Note: the PDK is modified. The flow below ran on ASAP7 with modified .lib files, in which the cells' delays, pin capacitances and power were randomly rescaled. The results are therefore not those of the original ASAP7. The other PDK files (.lef, .gds, wire RC) are unchanged.

`config.mk`:
```
export PLATFORM = asap7
export DESIGN_NAME = mp_limb_adder_flat
export DESIGN_NICKNAME = d
export VERILOG_FILES = /design/src/rtl/mp_add_pkg.sv /design/src/rtl/mp_limb_adder_if.sv /design/src/rtl/limb_add_cin.sv /design/src/rtl/mp_limb_adder.sv /design/src/flat_wrapper.sv
export SDC_FILE = /design/constraint.sdc
export NUM_CORES = 1
export LEC_CHECK = 0
export CAP_MARGIN = 20
export CORE_UTILIZATION = 40
export CORNER = TC
export DETAILED_ROUTE_END_ITERATION = 8
export DONT_BUFFER_PORTS = 1
export GPL_ROUTABILITY_DRIVEN = 0
export GPL_TIMING_DRIVEN = 0
export HOLD_SLACK_MARGIN = 5.0
export PLACE_DENSITY_LB_ADDON = 0.12
export REMOVE_ABC_BUFFERS = 1
export SETUP_SLACK_MARGIN = 10.0
export SYNTH_ARGS = -nofsm -noshare
export SYNTH_HDL_FRONTEND = slang
export SYNTH_SLANG_ARGS = --single-unit
export TC_NLDM_LIB_FILES = /design/modified/asap7sc7p5t_AO_RVT_TT_nldm_211120.lib /design/modified/asap7sc7p5t_INVBUF_RVT_TT_nldm_220122.lib /design/modified/asap7sc7p5t_OA_RVT_TT_nldm_211120.lib /design/modified/asap7sc7p5t_SIMPLE_RVT_TT_nldm_211120.lib /design/modified/asap7sc7p5t_SEQ_RVT_TT_nldm_220123.lib
```
`constraint.sdc`:
```
# times in ps, capacitances in fF
create_clock -name clk -period 1081 [get_ports clk]
set_input_delay 54.05 -clock clk [delete_from_list [all_inputs] [get_ports clk]]
set_output_delay 54.05 -clock clk [all_outputs]
set_load 0.5 [all_outputs]
```
`src/rtl/mp_add_pkg.sv`:
```
// Shared types for the multi-precision limb adder: default limb width,
// sequencer state encoding and the registered output record.
package mp_add_pkg;

  localparam int LIMB_W_DEFAULT = 8;

  typedef enum logic {
    IDLE = 1'b0,
    RUN  = 1'b1
  } state_t;

  typedef struct packed {
    logic [LIMB_W_DEFAULT-1:0] sum;
    logic                      first;
    logic                      last;
    logic                      cout;
    logic                      ovf;
  } out_rec_t;

endpackage

```
`src/rtl/mp_limb_adder_if.sv`:
```
// Limb-stream bus: operand limb pairs in, sum limbs out, each side with
// its own valid/ready handshake.
interface mp_limb_adder_if #(
  parameter int LIMB_W = mp_add_pkg::LIMB_W_DEFAULT
);

  logic              in_valid;
  logic              in_ready;
  logic [LIMB_W-1:0] in_a;
  logic [LIMB_W-1:0] in_b;
  logic              in_first;
  logic              in_last;
  logic              in_sub;

  logic              out_valid;
  logic              out_ready;
  logic [LIMB_W-1:0] out_sum;
  logic              out_first;
  logic              out_last;
  logic              out_cout;
  logic              out_ovf;

  modport slave (
    input  in_valid, in_a, in_b, in_first, in_last, in_sub, out_ready,
    output in_ready, out_valid, out_sum, out_first, out_last, out_cout, out_ovf
  );

  modport master (
    output in_valid, in_a, in_b, in_first, in_last, in_sub, out_ready,
    input  in_ready, out_valid, out_sum, out_first, out_last, out_cout, out_ovf
  );

endinterface

```
`src/rtl/limb_add_cin.sv`:
```
// Combinational Kogge-Stone adder with carry-in; returns the limb sum and
// the carry out of the most significant bit.
module limb_add_cin #(
  parameter int LIMB_W = mp_add_pkg::LIMB_W_DEFAULT
) (
  input  logic [LIMB_W-1:0] a,
  input  logic [LIMB_W-1:0] b,
  input  logic              cin,
  output logic [LIMB_W-1:0] sum,
  output logic              cout
);

  localparam int LEVELS = $clog2(LIMB_W);

  logic [LIMB_W-1:0] gen [LEVELS+1];
  logic [LIMB_W-1:0] prop [LEVELS+1];
  logic [LIMB_W-1:0] carry;

  // Folding cin into bit 0's generate makes every prefix term a true carry-out.
  always_comb begin
    prop[0]   = a ^ b;
    gen[0]    = a & b;
    gen[0][0] = (a[0] & b[0]) | ((a[0] ^ b[0]) & cin);
    for (int l = 0; l < LEVELS; l++) begin
      for (int i = 0; i < LIMB_W; i++) begin
        if (i >= (1 << l)) begin
          gen[l+1][i]  = gen[l][i] | (prop[l][i] & gen[l][i - (1 << l)]);
          prop[l+1][i] = prop[l][i] & prop[l][i - (1 << l)];
        end else begin
          gen[l+1][i]  = gen[l][i];
          prop[l+1][i] = prop[l][i];
        end
      end
    end
  end

  assign carry = {gen[LEVELS][LIMB_W-2:0], cin};
  assign sum   = prop[0] ^ carry;
  assign cout  = gen[LEVELS][LIMB_W-1];

endmodule

```
`src/rtl/mp_limb_adder.sv`:
```
// Multi-precision add/subtract sequencer: chains the carry across a stream
// of limb pairs (LS first) and registers one result limb per accepted limb.
module mp_limb_adder
  import mp_add_pkg::*;
#(
  parameter int LIMB_W = LIMB_W_DEFAULT,
  parameter int CNT_W  = 4
) (
  input  logic              clk,
  input  logic              reset,
  mp_limb_adder_if.slave    bus,
  output logic              err
);

  state_t            state, state_n;
  logic              carry_q;
  logic              sub_q;
  logic [CNT_W-1:0]  cnt;
  logic              out_valid_q;
  out_rec_t          out_q;

  logic              accept;
  logic              sub_eff;
  logic [LIMB_W-1:0] b_eff;
  logic              cin;
  logic [LIMB_W-1:0] sum;
  logic              c;
  logic              ovf;
  logic              drop;
  logic              force_last;
  logic              last_eff;
  logic              err_n;
  out_rec_t          rec_n;

  assign bus.in_ready = ~out_valid_q | bus.out_ready;
  assign accept       = bus.in_valid & bus.in_ready;

  // A first limb always restarts with its own sub flag, even mid-operation.
  assign sub_eff = bus.in_first ? bus.in_sub : sub_q;
  assign b_eff   = sub_eff ? ~bus.in_b : bus.in_b;
  assign cin     = bus.in_first ? bus.in_sub : carry_q;

  limb_add_cin #(.LIMB_W(LIMB_W)) u_add (
    .a    (bus.in_a),
    .b    (b_eff),
    .cin  (cin),
    .sum  (sum),
    .cout (c)
  );

  assign ovf = (bus.in_a[LIMB_W-1] == b_eff[LIMB_W-1]) && (sum[LIMB_W-1] != bus.in_a[LIMB_W-1]);

  always_comb begin
    state_n    = state;
    drop       = 1'b0;
    force_last = 1'b0;
    err_n      = 1'b0;
    if (accept) begin
      if (bus.in_first) begin
        err_n   = (state == RUN);
        state_n = bus.in_last ? IDLE : RUN;
      end else if (state == IDLE) begin
        drop  = 1'b1;
        err_n = 1'b1;
      end else begin
        force_last = (cnt == {CNT_W{1'b1}}) && !bus.in_last;
        err_n      = force_last;
        state_n    = (bus.in_last || force_last) ? IDLE : RUN;
      end
    end
    last_eff    = bus.in_last | force_last;
    rec_n.sum   = sum;
    rec_n.first = bus.in_first;
    rec_n.last  = last_eff;
    rec_n.cout  = last_eff & c;
    rec_n.ovf   = last_eff & ovf;
  end

  always_ff @(posedge clk) begin
    if (reset) begin
      state       <= IDLE;
      carry_q     <= 1'b0;
      sub_q       <= 1'b0;
      cnt         <= '0;
      out_valid_q <= 1'b0;
      out_q       <= '0;
      err         <= 1'b0;
    end else begin
      state <= state_n;
      err   <= err_n;
      if (accept && !drop) begin
        carry_q     <= c;
        out_q       <= rec_n;
        out_valid_q <= 1'b1;
      end else if (bus.out_ready) begin
        out_valid_q <= 1'b0;
      end
      if (accept && bus.in_first) begin
        sub_q <= bus.in_sub;
        cnt   <= CNT_W'(1);
      end else if (accept && state == RUN) begin
        cnt <= cnt + CNT_W'(1);
      end
    end
  end

  assign bus.out_valid = out_valid_q;
  assign bus.out_sum   = out_q.sum;
  assign bus.out_first = out_q.first;
  assign bus.out_last  = out_q.last;
  assign bus.out_cout  = out_q.cout;
  assign bus.out_ovf   = out_q.ovf;

endmodule

```
`src/flat_wrapper.sv`:
```
// flat-port wrapper written by rule: the top's interface ports become plain ports
module mp_limb_adder_flat import mp_add_pkg::*;
#(
  parameter int LIMB_W = LIMB_W_DEFAULT,
  parameter int CNT_W  = 4
)
  (clk, reset, err, bus_in_valid, bus_in_a, bus_in_b, bus_in_first, bus_in_last, bus_in_sub, bus_out_ready, bus_in_ready, bus_out_valid, bus_out_sum, bus_out_first, bus_out_last, bus_out_cout, bus_out_ovf);
  mp_limb_adder_if #(.LIMB_W(LIMB_W)) bus_i ();
  input  logic clk;
  input  logic reset;
  output logic err;
  input wire logic [$bits(bus_i.in_valid)-1:0] bus_in_valid;
  input wire logic [$bits(bus_i.in_a)-1:0] bus_in_a;
  input wire logic [$bits(bus_i.in_b)-1:0] bus_in_b;
  input wire logic [$bits(bus_i.in_first)-1:0] bus_in_first;
  input wire logic [$bits(bus_i.in_last)-1:0] bus_in_last;
  input wire logic [$bits(bus_i.in_sub)-1:0] bus_in_sub;
  input wire logic [$bits(bus_i.out_ready)-1:0] bus_out_ready;
  output wire logic [$bits(bus_i.in_ready)-1:0] bus_in_ready;
  output wire logic [$bits(bus_i.out_valid)-1:0] bus_out_valid;
  output wire logic [$bits(bus_i.out_sum)-1:0] bus_out_sum;
  output wire logic [$bits(bus_i.out_first)-1:0] bus_out_first;
  output wire logic [$bits(bus_i.out_last)-1:0] bus_out_last;
  output wire logic [$bits(bus_i.out_cout)-1:0] bus_out_cout;
  output wire logic [$bits(bus_i.out_ovf)-1:0] bus_out_ovf;
  assign bus_i.in_valid = bus_in_valid;
  assign bus_i.in_a = bus_in_a;
  assign bus_i.in_b = bus_in_b;
  assign bus_i.in_first = bus_in_first;
  assign bus_i.in_last = bus_in_last;
  assign bus_i.in_sub = bus_in_sub;
  assign bus_i.out_ready = bus_out_ready;
  assign bus_in_ready = bus_i.in_ready;
  assign bus_out_valid = bus_i.out_valid;
  assign bus_out_sum = bus_i.out_sum;
  assign bus_out_first = bus_i.out_first;
  assign bus_out_last = bus_i.out_last;
  assign bus_out_cout = bus_i.out_cout;
  assign bus_out_ovf = bus_i.out_ovf;
  mp_limb_adder #(.LIMB_W(LIMB_W), .CNT_W(CNT_W)) u_core (.clk(clk), .reset(reset), .bus(bus_i), .err(err));
endmodule
```
`asap7_excerpts/config.mk`:
```
# Some lines of asap7/config.mk
# A value set with ?= is a default, which the design's own settings replace.
export DONT_USE_CELLS          = *x1p*_ASAP7* *xp*_ASAP7*
export DONT_USE_CELLS          += SDF* ICG*
export PLACE_DENSITY ?= 0.60
export MIN_ROUTING_LAYER       ?= M2
export MIN_CLK_ROUTING_LAYER   ?= M4
export MAX_ROUTING_LAYER       ?= M7
```
`asap7_excerpts/tech.lef`:
```
# Some lines of asap7/lef/asap7_tech_1x_201209.lef
LAYER M2
  TYPE ROUTING ;
  DIRECTION HORIZONTAL ;
  WIDTH 0.018 ;
  PITCH 0.045 0.036 ;
END M2
LAYER M3
  TYPE ROUTING ;
  DIRECTION VERTICAL ;
  PITCH 0.036 ;
  WIDTH 0.018 ;
END M3
LAYER M4
  TYPE ROUTING ;
  DIRECTION HORIZONTAL ;
  PITCH 0.048 ;
  WIDTH 0.024 ;
END M4
LAYER M5
  TYPE ROUTING ;
  DIRECTION VERTICAL ;
  PITCH 0.048 ;
  WIDTH 0.024 ;
END M5
LAYER M6
  TYPE ROUTING ;
  DIRECTION HORIZONTAL ;
  PITCH 0.064 ;
  WIDTH 0.032 ;
END M6
LAYER M7
  TYPE ROUTING ;
  DIRECTION VERTICAL ;
  PITCH 0.064 ;
  WIDTH 0.032 ;
  TYPE ROUTING ;
  DIRECTION VERTICAL ;
END M7
# Some lines of asap7/lef/asap7sc7p5t_28_R_1x_220121a.lef
SITE asap7sc7p5t
  CLASS CORE ;
  SIZE 0.054 BY 0.270 ;
END asap7sc7p5t
```
`asap7_excerpts/setRC.tcl`:
```
# Some lines of asap7/setRC.tcl
# Resistance in kohm and capacitance in fF, per um of wire. Final timing uses extracted values instead.
set_layer_rc -layer M2 -resistance 4.62311E-02 -capacitance 1.84542E-01
set_layer_rc -layer M3 -resistance 3.63251E-02 -capacitance 1.53955E-01
set_layer_rc -layer M4 -resistance 2.03083E-02 -capacitance 1.89434E-01
set_layer_rc -layer M5 -resistance 1.93005E-02 -capacitance 1.71593E-01
set_layer_rc -layer M6 -resistance 1.18619E-02 -capacitance 1.76146E-01
set_layer_rc -layer M7 -resistance 1.25311E-02 -capacitance 1.47030E-01
set_wire_rc -signal -resistance 3.23151E-02 -capacitance 1.73323E-01
set_wire_rc -clock -resistance 5.13971E-02 -capacitance 1.44549E-01
```
`asap7_excerpts/modified/cells.lib`:
```
/* modified .lib (not the original values) */
/* Excerpt of the modified library that the flow read. Cells: for some kinds of gate, the type with
   the most total area after synthesis. Some cells of the worst setup path after synthesis are
   included. Some of that path's arcs have their delay table, with only the index points near the
   path's slews and loads. Of an arc's conditions, only those that set its delay on the path are
   kept. The other tables are samples, cut to their first index points. Units and nominal
   conditions, the same in each file, are given once. Other cells, attributes and tables are
   omitted. */
/* /design/modified/asap7sc7p5t_AO_RVT_TT_nldm_211120.lib (modified) */
library (asap7sc7p5t_AO_RVT_TT_nldm_211120) {
  delay_model : table_lookup;
  capacitive_load_unit (1,ff);
  leakage_power_unit : "1pW";
  time_unit : "1ps";
  voltage_unit : "1V";
  input_threshold_pct_fall : 50;
  input_threshold_pct_rise : 50;
  nom_voltage : 0.7;
  output_threshold_pct_fall : 50;
  output_threshold_pct_rise : 50;
  slew_lower_threshold_pct_fall : 10;
  slew_lower_threshold_pct_rise : 10;
  slew_upper_threshold_pct_fall : 90;
  slew_upper_threshold_pct_rise : 90;
  lu_table_template (delay_template_7x7_x1) {
    variable_1 : input_net_transition;
    variable_2 : total_output_net_capacitance;
  }
  cell (AOI21x1_ASAP7_75t_R) {
    area : 0.11664;
    leakage_power () {
      value : 68.5579;
    }
    pin (Y) {
      direction : output;
      function : "(!A1 * !B) + (!A2 * !B)";
      max_capacitance : 23.04;
    }
    pin (A1) {
      direction : input;
      capacitance : 1.53528;
    }
    pin (A2) {
      direction : input;
      capacitance : 1.32934;
    }
    pin (B) {
      direction : input;
      capacitance : 1.56543;
    }
  }
  cell (AOI221x1_ASAP7_75t_R) {
    area : 0.20412;
    pin (Y) {
      direction : output;
      function : "(!A1 * !B1 * !C) + (!A1 * !B2 * !C) + (!A2 * !B1 * !C) + (!A2 * !B2 * !C)";
      max_capacitance : 46.08;
      timing () {
        related_pin : "A1";
        timing_sense : negative_unate;
        timing_type : combinational;
        when : "(A2 * !B1 * !B2 * !C)";
        cell_fall (delay_template_7x7_x1) {
          index_1 ("40, 80, 160");
          index_2 ("0.72, 1.44");
          values ( \
            "26.6016, 31.3667", \
            "35.3444, 41.7228", \
            "47.5984, 55.8737" \
          );
        }
      }
    }
    pin (A1) {
      direction : input;
      capacitance : 1.21754;
    }
    pin (A2) {
      direction : input;
      capacitance : 1.15294;
    }
    pin (B1) {
      direction : input;
      capacitance : 1.2171;
    }
    pin (B2) {
      direction : input;
      capacitance : 1.16072;
    }
    pin (C) {
      direction : input;
      capacitance : 1.19957;
    }
  }
}
/* /design/modified/asap7sc7p5t_INVBUF_RVT_TT_nldm_220122.lib (modified) */
library (asap7sc7p5t_INVBUF_RVT_TT_nldm_211120) {
  lu_table_template (delay_template_7x7_x1) {
    variable_1 : input_net_transition;
    variable_2 : total_output_net_capacitance;
  }
  power_lut_template (power_template_7x7_x1) {
    variable_1 : input_transition_time;
    variable_2 : total_output_net_capacitance;
  }
  cell (BUFx12f_ASAP7_75t_R) {
    area : 0.26244;
    pin (Y) {
      direction : output;
      function : "A";
      max_capacitance : 368.64;
      timing () {
        related_pin : "A";
        timing_sense : positive_unate;
        timing_type : combinational;
        cell_rise (delay_template_7x7_x1) {
          index_1 ("5, 10");
          index_2 ("11.52, 23.04");
          values ( \
            "18.8417, 23.6082", \
            "20.7198, 25.4914" \
          );
        }
      }
    }
    pin (A) {
      direction : input;
      capacitance : 2.27259;
    }
  }
  cell (BUFx2_ASAP7_75t_R) {
    area : 0.0729;
    leakage_power () {
      value : 55.9347;
    }
    pin (Y) {
      direction : output;
      function : "A";
      max_capacitance : 92.16;
    }
    pin (A) {
      direction : input;
      capacitance : 0.518251;
    }
  }
  cell (INVx1_ASAP7_75t_R) {
    area : 0.04374;
    leakage_power () {
      value : 32.23;
    }
    pin (Y) {
      direction : output;
      function : "!A";
      max_capacitance : 46.08;
      internal_power () {
        related_pin : "A";
        rise_power (power_template_7x7_x1) {
          index_1 ("5, 10, 20");
          index_2 ("0.72, 1.44");
          values ( \
            "0.096045, 0.098558", \
            "0.0918272, 0.094198", \
            "0.0903483, 0.091847" \
          );
        }
      }
    }
    pin (A) {
      direction : input;
      capacitance : 0.781109;
    }
  }
  cell (INVx8_ASAP7_75t_R) {
    area : 0.1458;
    pin (Y) {
      direction : output;
      function : "!A";
      max_capacitance : 368.64;
      timing () {
        related_pin : "A";
        timing_sense : negative_unate;
        timing_type : combinational;
        cell_fall (delay_template_7x7_x1) {
          index_1 ("5, 10, 20");
          index_2 ("5.76, 11.52");
          values ( \
            "6.14573, 8.63111", \
            "7.79026, 10.4317", \
            "10.146, 13.593" \
          );
        }
      }
    }
    pin (A) {
      direction : input;
      capacitance : 5.80932;
    }
  }
}
/* /design/modified/asap7sc7p5t_OA_RVT_TT_nldm_211120.lib (modified) */
library (asap7sc7p5t_OA_RVT_TT_nldm_211120) {
  lu_table_template (delay_template_7x7_x1) {
    variable_1 : input_net_transition;
    variable_2 : total_output_net_capacitance;
  }
  cell (OA211x2_ASAP7_75t_R) {
    area : 0.11664;
    leakage_power () {
      value : 64.9629;
    }
    pin (Y) {
      direction : output;
      function : "(A1 * B * C) + (A2 * B * C)";
      max_capacitance : 92.16;
    }
    pin (A1) {
      direction : input;
      capacitance : 0.58571;
    }
    pin (A2) {
      direction : input;
      capacitance : 0.62029;
    }
    pin (B) {
      direction : input;
      capacitance : 0.472574;
    }
    pin (C) {
      direction : input;
      capacitance : 0.485345;
    }
  }
  cell (OA21x2_ASAP7_75t_R) {
    area : 0.10206;
    pin (Y) {
      direction : output;
      function : "(A1 * B) + (A2 * B)";
      max_capacitance : 92.16;
      timing () {
        related_pin : "B";
        timing_sense : positive_unate;
        timing_type : combinational;
        when : "(A1 * !A2)";
        cell_rise (delay_template_7x7_x1) {
          index_1 ("10, 20");
          index_2 ("1.44, 2.88");
          values ( \
            "17.4371, 20.2309", \
            "19.1766, 21.9659" \
          );
        }
      }
    }
    pin (A1) {
      direction : input;
      capacitance : 0.665621;
    }
    pin (A2) {
      direction : input;
      capacitance : 0.701869;
    }
    pin (B) {
      direction : input;
      capacitance : 0.687185;
    }
  }
}
/* /design/modified/asap7sc7p5t_SIMPLE_RVT_TT_nldm_211120.lib (modified) */
library (asap7sc7p5t_SIMPLE_RVT_TT_nldm_211120) {
  lu_table_template (delay_template_7x7_x1) {
    variable_1 : input_net_transition;
    variable_2 : total_output_net_capacitance;
  }
  power_lut_template (power_template_7x7_x1) {
    variable_1 : input_transition_time;
    variable_2 : total_output_net_capacitance;
  }
  cell (AND2x2_ASAP7_75t_R) {
    area : 0.08748;
    leakage_power () {
      value : 101.854;
    }
    pin (Y) {
      direction : output;
      function : "(A * B)";
      max_capacitance : 92.16;
      timing () {
        related_pin : "A";
        timing_sense : positive_unate;
        timing_type : combinational;
        cell_rise (delay_template_7x7_x1) {
          index_1 ("5, 10");
          index_2 ("1.44, 2.88");
          values ( \
            "15.8935, 18.8242", \
            "16.8842, 19.8061" \
          );
        }
      }
    }
    pin (A) {
      direction : input;
      capacitance : 0.66699;
    }
    pin (B) {
      direction : input;
      capacitance : 0.726324;
    }
  }
  cell (FAx1_ASAP7_75t_R) {
    area : 0.20412;
    leakage_power () {
      value : 129.435;
    }
    pin (CON) {
      direction : output;
      function : "(!A * !B) + (!A * !CI) + (!B * !CI)";
      max_capacitance : 46.08;
      timing () {
        related_pin : "B";
        timing_sense : negative_unate;
        timing_type : combinational;
        when : "(A * !CI)";
        cell_fall (delay_template_7x7_x1) {
          index_1 ("10, 20");
          index_2 ("0.72, 1.44, 2.88");
          values ( \
            "13.4261, 16.79, 23.2973", \
            "15.968, 19.3258, 25.8941" \
          );
        }
      }
    }
    pin (SN) {
      direction : output;
      function : "(A * B * !CI) + (A * !B * CI) + (!A * B * CI) + (!A * !B * !CI)";
      max_capacitance : 46.08;
    }
    pin (A) {
      direction : input;
      capacitance : 2.57601;
    }
    pin (B) {
      direction : input;
      capacitance : 2.81536;
    }
    pin (CI) {
      direction : input;
      capacitance : 2.10719;
    }
  }
  cell (NAND2x1_ASAP7_75t_R) {
    area : 0.08748;
    leakage_power () {
      value : 46.5301;
    }
    pin (Y) {
      direction : output;
      function : "(!A) + (!B)";
      max_capacitance : 46.08;
    }
    pin (A) {
      direction : input;
      capacitance : 1.04959;
    }
    pin (B) {
      direction : input;
      capacitance : 1.04975;
    }
  }
  cell (NAND2x2_ASAP7_75t_R) {
    area : 0.1458;
    pin (Y) {
      direction : output;
      function : "(!A) + (!B)";
      max_capacitance : 92.16;
      timing () {
        related_pin : "B";
        timing_sense : negative_unate;
        timing_type : combinational;
        cell_rise (delay_template_7x7_x1) {
          index_1 ("5, 10");
          index_2 ("5.76, 11.52, 23.04");
          values ( \
            "16.1749, 26.8097, 47.8565", \
            "17.6846, 28.354, 49.4124" \
          );
        }
      }
    }
    pin (A) {
      direction : input;
      capacitance : 2.03737;
    }
    pin (B) {
      direction : input;
      capacitance : 2.16189;
    }
  }
  cell (NOR2x1_ASAP7_75t_R) {
    area : 0.08748;
    leakage_power () {
      value : 33.6457;
    }
    pin (Y) {
      direction : output;
      function : "(!A * !B)";
      max_capacitance : 46.08;
      timing () {
        related_pin : "A";
        timing_sense : negative_unate;
        timing_type : combinational;
        cell_rise (delay_template_7x7_x1) {
          index_1 ("5, 10");
          index_2 ("0.72, 1.44");
          values ( \
            "11.1104, 14.469", \
            "12.9104, 16.2955" \
          );
        }
      }
    }
    pin (A) {
      direction : input;
      capacitance : 1.28174;
    }
    pin (B) {
      direction : input;
      capacitance : 1.30199;
    }
  }
  cell (OR3x1_ASAP7_75t_R) {
    area : 0.08748;
    leakage_power () {
      value : 45.4418;
    }
    pin (Y) {
      direction : output;
      function : "(A) + (B) + (C)";
      max_capacitance : 46.08;
      timing () {
        related_pin : "B";
        timing_sense : positive_unate;
        timing_type : combinational;
        cell_rise (delay_template_7x7_x1) {
          index_1 ("5, 10");
          index_2 ("2.88, 5.76");
          values ( \
            "21.6045, 32.4686", \
            "23.2491, 34.1193" \
          );
        }
      }
    }
    pin (A) {
      direction : input;
      capacitance : 0.745301;
    }
    pin (B) {
      direction : input;
      capacitance : 0.696858;
    }
    pin (C) {
      direction : input;
      capacitance : 0.697218;
    }
  }
  cell (XNOR2x2_ASAP7_75t_R) {
    area : 0.16038;
    leakage_power () {
      value : 139.557;
    }
    pin (Y) {
      direction : output;
      function : "(A * B) + (!A * !B)";
      max_capacitance : 92.16;
      timing () {
        related_pin : "B";
        timing_sense : negative_unate;
        timing_type : combinational;
        when : "!A";
        cell_rise (delay_template_7x7_x1) {
          index_1 ("20, 40");
          index_2 ("1.44, 2.88, 5.76");
          values ( \
            "25.1961, 27.7411, 32.3683", \
            "29.0051, 31.5478, 36.1731" \
          );
        }
      }
      internal_power () {
        related_pin : "B";
        when : "!A";
        rise_power (power_template_7x7_x1) {
          index_1 ("5, 10, 20");
          index_2 ("1.44, 2.88, 5.76");
          values ( \
            "0.440722, 0.447776, 0.454708", \
            "0.437159, 0.44392, 0.450599", \
            "0.431912, 0.438673, 0.445731" \
          );
        }
      }
    }
    pin (A) {
      direction : input;
      capacitance : 0.914296;
    }
    pin (B) {
      direction : input;
      capacitance : 0.883927;
    }
  }
}
/* /design/modified/asap7sc7p5t_SEQ_RVT_TT_nldm_220123.lib (modified) */
library (asap7sc7p5t_SEQ_RVT_TT_nldm_220123) {
  lu_table_template (delay_template_7x7) {
    variable_1 : input_net_transition;
    variable_2 : total_output_net_capacitance;
  }
  power_lut_template (passive_power_template_7x1) {
    variable_1 : input_transition_time;
  }
  cell (DFFHQNx1_ASAP7_75t_R) {
    area : 0.2916;
    leakage_power () {
      value : 112.571;
    }
    pin (QN) {
      direction : output;
      function : "IQN";
      max_capacitance : 46.08;
      timing () {
        related_pin : "CLK";
        timing_sense : non_unate;
        timing_type : rising_edge;
        cell_rise (delay_template_7x7) {
          index_1 ("5, 10, 20");
          index_2 ("0.72, 1.44");
          values ( \
            "36.1019, 39.854", \
            "37.4307, 41.1871", \
            "39.9396, 43.697" \
          );
        }
      }
    }
    pin (CLK) {
      direction : input;
      capacitance : 0.617157;
      internal_power () {
        when : "(!D * !QN)";
        fall_power (passive_power_template_7x1) {
          index_1 ("5, 10, 20");
          values ( \
            "0.487761, 0.484844, 0.47983" \
          );
        }
      }
    }
    pin (D) {
      direction : input;
      capacitance : 0.726469;
    }
    ff (IQN,IQNN) {
      clocked_on : "CLK";
      next_state : "!D";
    }
  }
}
```
(results with the modified .lib)
The excerpt's cells in the synthesized netlist

Cells by type:

| cell                          | count | total area (um^2) |
|---|---|---|
| DFFHQNx1                      | 21    | 6.124 |
| XNOR2x2                       | 19    | 3.047 |
| INVx1                         | 32    | 1.400 |
| OA211x2                       | 10    | 1.166 |
| AND2x2                        | 13    | 1.137 |
| AOI21x1                       | 9     | 1.050 |
| NAND2x1                       | 12    | 1.050 |
| OA21x2                        | 9     | 0.919 |
| OR3x1                         | 9     | 0.787 |
| FAx1                          | 3     | 0.612 |
| BUFx2                         | 7     | 0.510 |
| NAND2x2                       | 3     | 0.437 |
| BUFx12f                       | 1     | 0.262 |
| NOR2x1                        | 3     | 0.262 |
| AOI221x1                      | 1     | 0.204 |
| INVx8                         | 1     | 0.146 |
| types not in the excerpt (21) | 53    | 5.832 |
| all cells                     | 206   | 24.946 |

Slew, load and delay along the worst setup path after synthesis

Ideal clock, no wire load.

Kind: input-to-reg
Arrival at the input port: 54.0 ps

Arc by arc:

| cell     | arc       | edge in and out | input transition (ps) | load (fF) | cell delay (ps) |
|---|---|---|---|---|---|
| BUFx12f  | A -> Y    | rise -> rise    | 0.0                   | 13.30     | 17.7 |
| INVx8    | A -> Y    | rise -> fall    | 16.3                  | 5.00      | 8.9 |
| NAND2x2  | B -> Y    | fall -> rise    | 9.0                   | 9.46      | 24.2 |
| NAND2x2  | B -> Y    | rise -> fall    | 46.7                  | 6.57      | 23.8 |
| XNOR2x2  | B -> Y    | fall -> rise    | 29.3                  | 2.81      | 29.4 |
| FAx1     | B -> CON  | rise -> fall    | 14.4                  | 0.78      | 14.8 |
| INVx1    | A -> Y    | fall -> rise    | 20.3                  | 5.27      | 31.3 |
| AOI221x1 | A1 -> Y   | rise -> fall    | 50.0                  | 1.25      | 32.6 |
| AO22x1   | B2 -> Y   | fall -> fall    | 37.0                  | 2.11      | 39.4 |
| FAx1     | CI -> CON | fall -> rise    | 20.5                  | 3.11      | 33.0 |
| AO21x1   | A2 -> Y   | rise -> rise    | 56.7                  | 0.69      | 27.4 |
| OA21x2   | B -> Y    | rise -> rise    | 11.9                  | 0.68      | 16.3 |
| OR3x1    | B -> Y    | rise -> rise    | 6.9                   | 3.12      | 23.1 |
| OR2x2    | B -> Y    | rise -> rise    | 28.7                  | 0.60      | 22.2 |
| AO221x1  | A2 -> Y   | rise -> rise    | 8.0                   | 1.23      | 29.4 |
| AO32x1   | B1 -> Y   | rise -> rise    | 17.8                  | 0.73      | 26.9 |

Arrival time: 454.5 ps
Required time: 1,065.1 ps
Path slack: 610.6 ps

(results with the modified .lib)
==> flow_summary.ini <==
[die]
rows = 28
die_x_um = 9.90
fp.dieArea_um2 = 98.0
ioPinCount = 38
core_um2 = 59.2
die_h_um = 9.90
start_util_pct = 42.1

[timing]
slew_viol_final = 0
rsz0062_at_grt = no
min_period_over_period_pct = 44.8
max_slew_margin_pct = 63.0
fin_setup_tns_ps = 0
fin_crit_ps = 484
setup_violations = 0
hold_ws_ps = 8.22
worst_pin_slew_ps = 118
hold_violations = 0
finalClockSkew_ps = 7.42
max_freq_mhz = 2070

[final_layout]
area_growth_pct = 5.38
seq_area_um2 = 6.12
mostFrequentLayoutCell = INVx1
diodes = 0
nets = 232
final_layout_size_suffix_gt1_share_pct = 36.1
multiInputGateArea_um2 = 16.4
mostFrequentLayoutCells = 32 x INVx1, 21 x DFFHQNx1, 19 x XNOR2x2, 13 x AND2x2, 12 x NAND2x1
n_fill_cell = 325

[route]
num_vias = 1737
drt-pass1-iter-count = 2
wl_um = 484
m4WireLength_um = 51
m3_length_um = 226
wire_per_inst_um = 1.85
wl_m2_um = 178
ant_nets = 0
drtIter0Drc = 16
avgViaCountPerCell = 6.66
drc = 0
top_layer_used = M5

[yosys]
syn_inst = 206
async_reset_ff_share_pct = 0
synth-seq-cells = 21
ys_warn_count = 1
ys_types = 37
ys_seq_area_share_pct = 24.5
avgSynthCellArea_um2 = 0.121
synth-main-ff-cell = DFFHQNx1
synth_area_um2 = 24.9

[global_route]
grt_pass1_vias = 1668
grt_max_degree = 17
grt_usage_pct = 5.83
grt-ovfl-total = 0
grt_pass1_wl_um = 745

[power]
max-vdd-ir-drop_mv = 0.658
leakage_nw = 10.5
power_density_nw_per_um2 = 2250

[clock_tree]
clk_latency_ps = 55
cts_max_level = 1
cts_hold_buffers = 2
numCtsBuffers = 3
cts-root-buf = BUFx2
cts.sinks = 21
clk_path_buf_depth = 2
clkTransAtPathRegs_ps = 50
cts_resized = 0
cts_setup_buffers = 0
cts_tree = built

[worst_hold_path]
hold_path.class = input pin to flip-flop

[worst_setup_path]
path_cells = NAND2x2 -> NAND2x2 -> XNOR2x2 -> FAx1 -> INVx1 -> AOI221x1 -> AO22x1 -> FAx1 -> AO21x1 -> OA21x2 -> OR3x1 -> OR2x2 -> AO221x1 -> AO32x1
cp-start-kind = flip-flop
endpoint_kind = flip-flop
required_ps = 1125
cp_max_fo = 9
cp.arrival_ps = 528
cp_slowest_cell = DFFHQNx1
critPathKind = flip-flop to flip-flop
slowest_delay_ps = 58

[placed_design]
port_buffers = 0
hpwl_um = 377

[outcome]
status = finished clean

[flow_run]
maxCapViolCount = 0
[worst paths after layout]
| check | to | from | slack (ps) | cells after the start |
|---|---|---|---|---|
| min reg2reg | u_core.cnt[2] | u_core.cnt[2] | 55 | 2 |
| max | u_core.bus.out_cout | u_core.sub_q | 597 | 14 |
| min | u_core.bus.out_sum[7] | reset | 8 | 2 |
| max reg2reg | u_core.bus.out_cout | u_core.sub_q | 597 | 14 |
[cell usage after synthesis, types with 4 or more instances]
master | number | area share, %
INVx1 | 32 | 5.6
OR3x1 | 9 | 3.2
OA21x2 | 9 | 3.7
AND2x2 | 13 | 4.6
OR2x2 | 4 | 1.4
AO21x1 | 10 | 3.5
XNOR2x2 | 19 | 12
AOI21x1 | 9 | 4.2
DFFHQNx1 | 21 | 25
AND3x1 | 11 | 3.9
AND4x1 | 5 | 2.0
BUFx2 | 7 | 2.0
OA211x2 | 10 | 4.7
NAND2x1 | 12 | 4.2
[flip-flops by register name, indices dropped and copies added (netlist names)]
register              flops
u_core.state              1
u_core.cnt                4
u_core.carry_q            1
u_core.bus.out_cout       1
u_core.bus.out_first      1
u_core.bus.out_valid      1
u_core.bus.out_ovf        1
u_core.bus.out_sum        8
u_core.bus.out_last       1
u_core.sub_q              1
u_core.err                1
[report_power, final]
part,total (mW),internal (mW),switching [mW]
registers,0.0224,0.0213,0.00110
logic,0.0246,0.0109,0.0136
clock network,0.0122,0.00351,0.00868
[cells by family after synthesis]
group	Yosys count	synth area share, %
AND/OR/NAND/NOR	66	25.1
AO/OA/AOI/OAI	53	24.8
buffers and inverters	42	9.64
XOR/XNOR	21	13.5
flip-flops	21	24.5
adder cells (fa/ha/maj)	3	2.45
[critical path: cells and delay by family (launching register included)]
| family | cells | cell delay [ps] |
|---|---|---|
| AOI/OAI and AO/OA | 6 | 184 |
| and+or+nand+nor | 4 | 113 |
| DFF | 1 | 58 |
| adders and majority gates | 2 | 53 |
| buffers and inverters | 1 | 33 |
| xor gates and xnor gates | 1 | 31 |
[cell type report]
class | instances | share of cell area (%)
Multi-Input combinational cell | 143 | 62.5
Sequential cell | 21 | 23.3
Tap cell | 56 | 6.21
Inverter | 33 | 5.88
Timing Repair Buffer | 4 | 1.11
Clock buffer | 3 | 0.832
Clock inverter | 1 | 0.222
[per-stage QoR]
step	power [mW]	setup WS, ps	cells	utilization (%)	cell area, µm²
global route	0.0613	577	261	44.4	26.3
finish	0.0592	597	261	44.4	26.3
global placement	0.0473	594	253	43.4	25.7
detailed placement	0.0476	587	253	43.4	25.7
floorplan	0.0455	623	197	-	24.1
CTS	0.0595	595	259	44.2	26.1
[metal layers]
| layer | global-route usage (%) | vias to the layer above |
|---|---|---|
| M7 | 0 | - |
| M6 | 0 | 0 |
| M5 | 2.07 | 0 |
| M4 | 3.10 | 26 |
| M3 | 11.9 | 95 |
| M2 | 11.4 | 927 |
| M1 | - | 689 |
No activity file was read; power rests on OpenSTA's default activity.
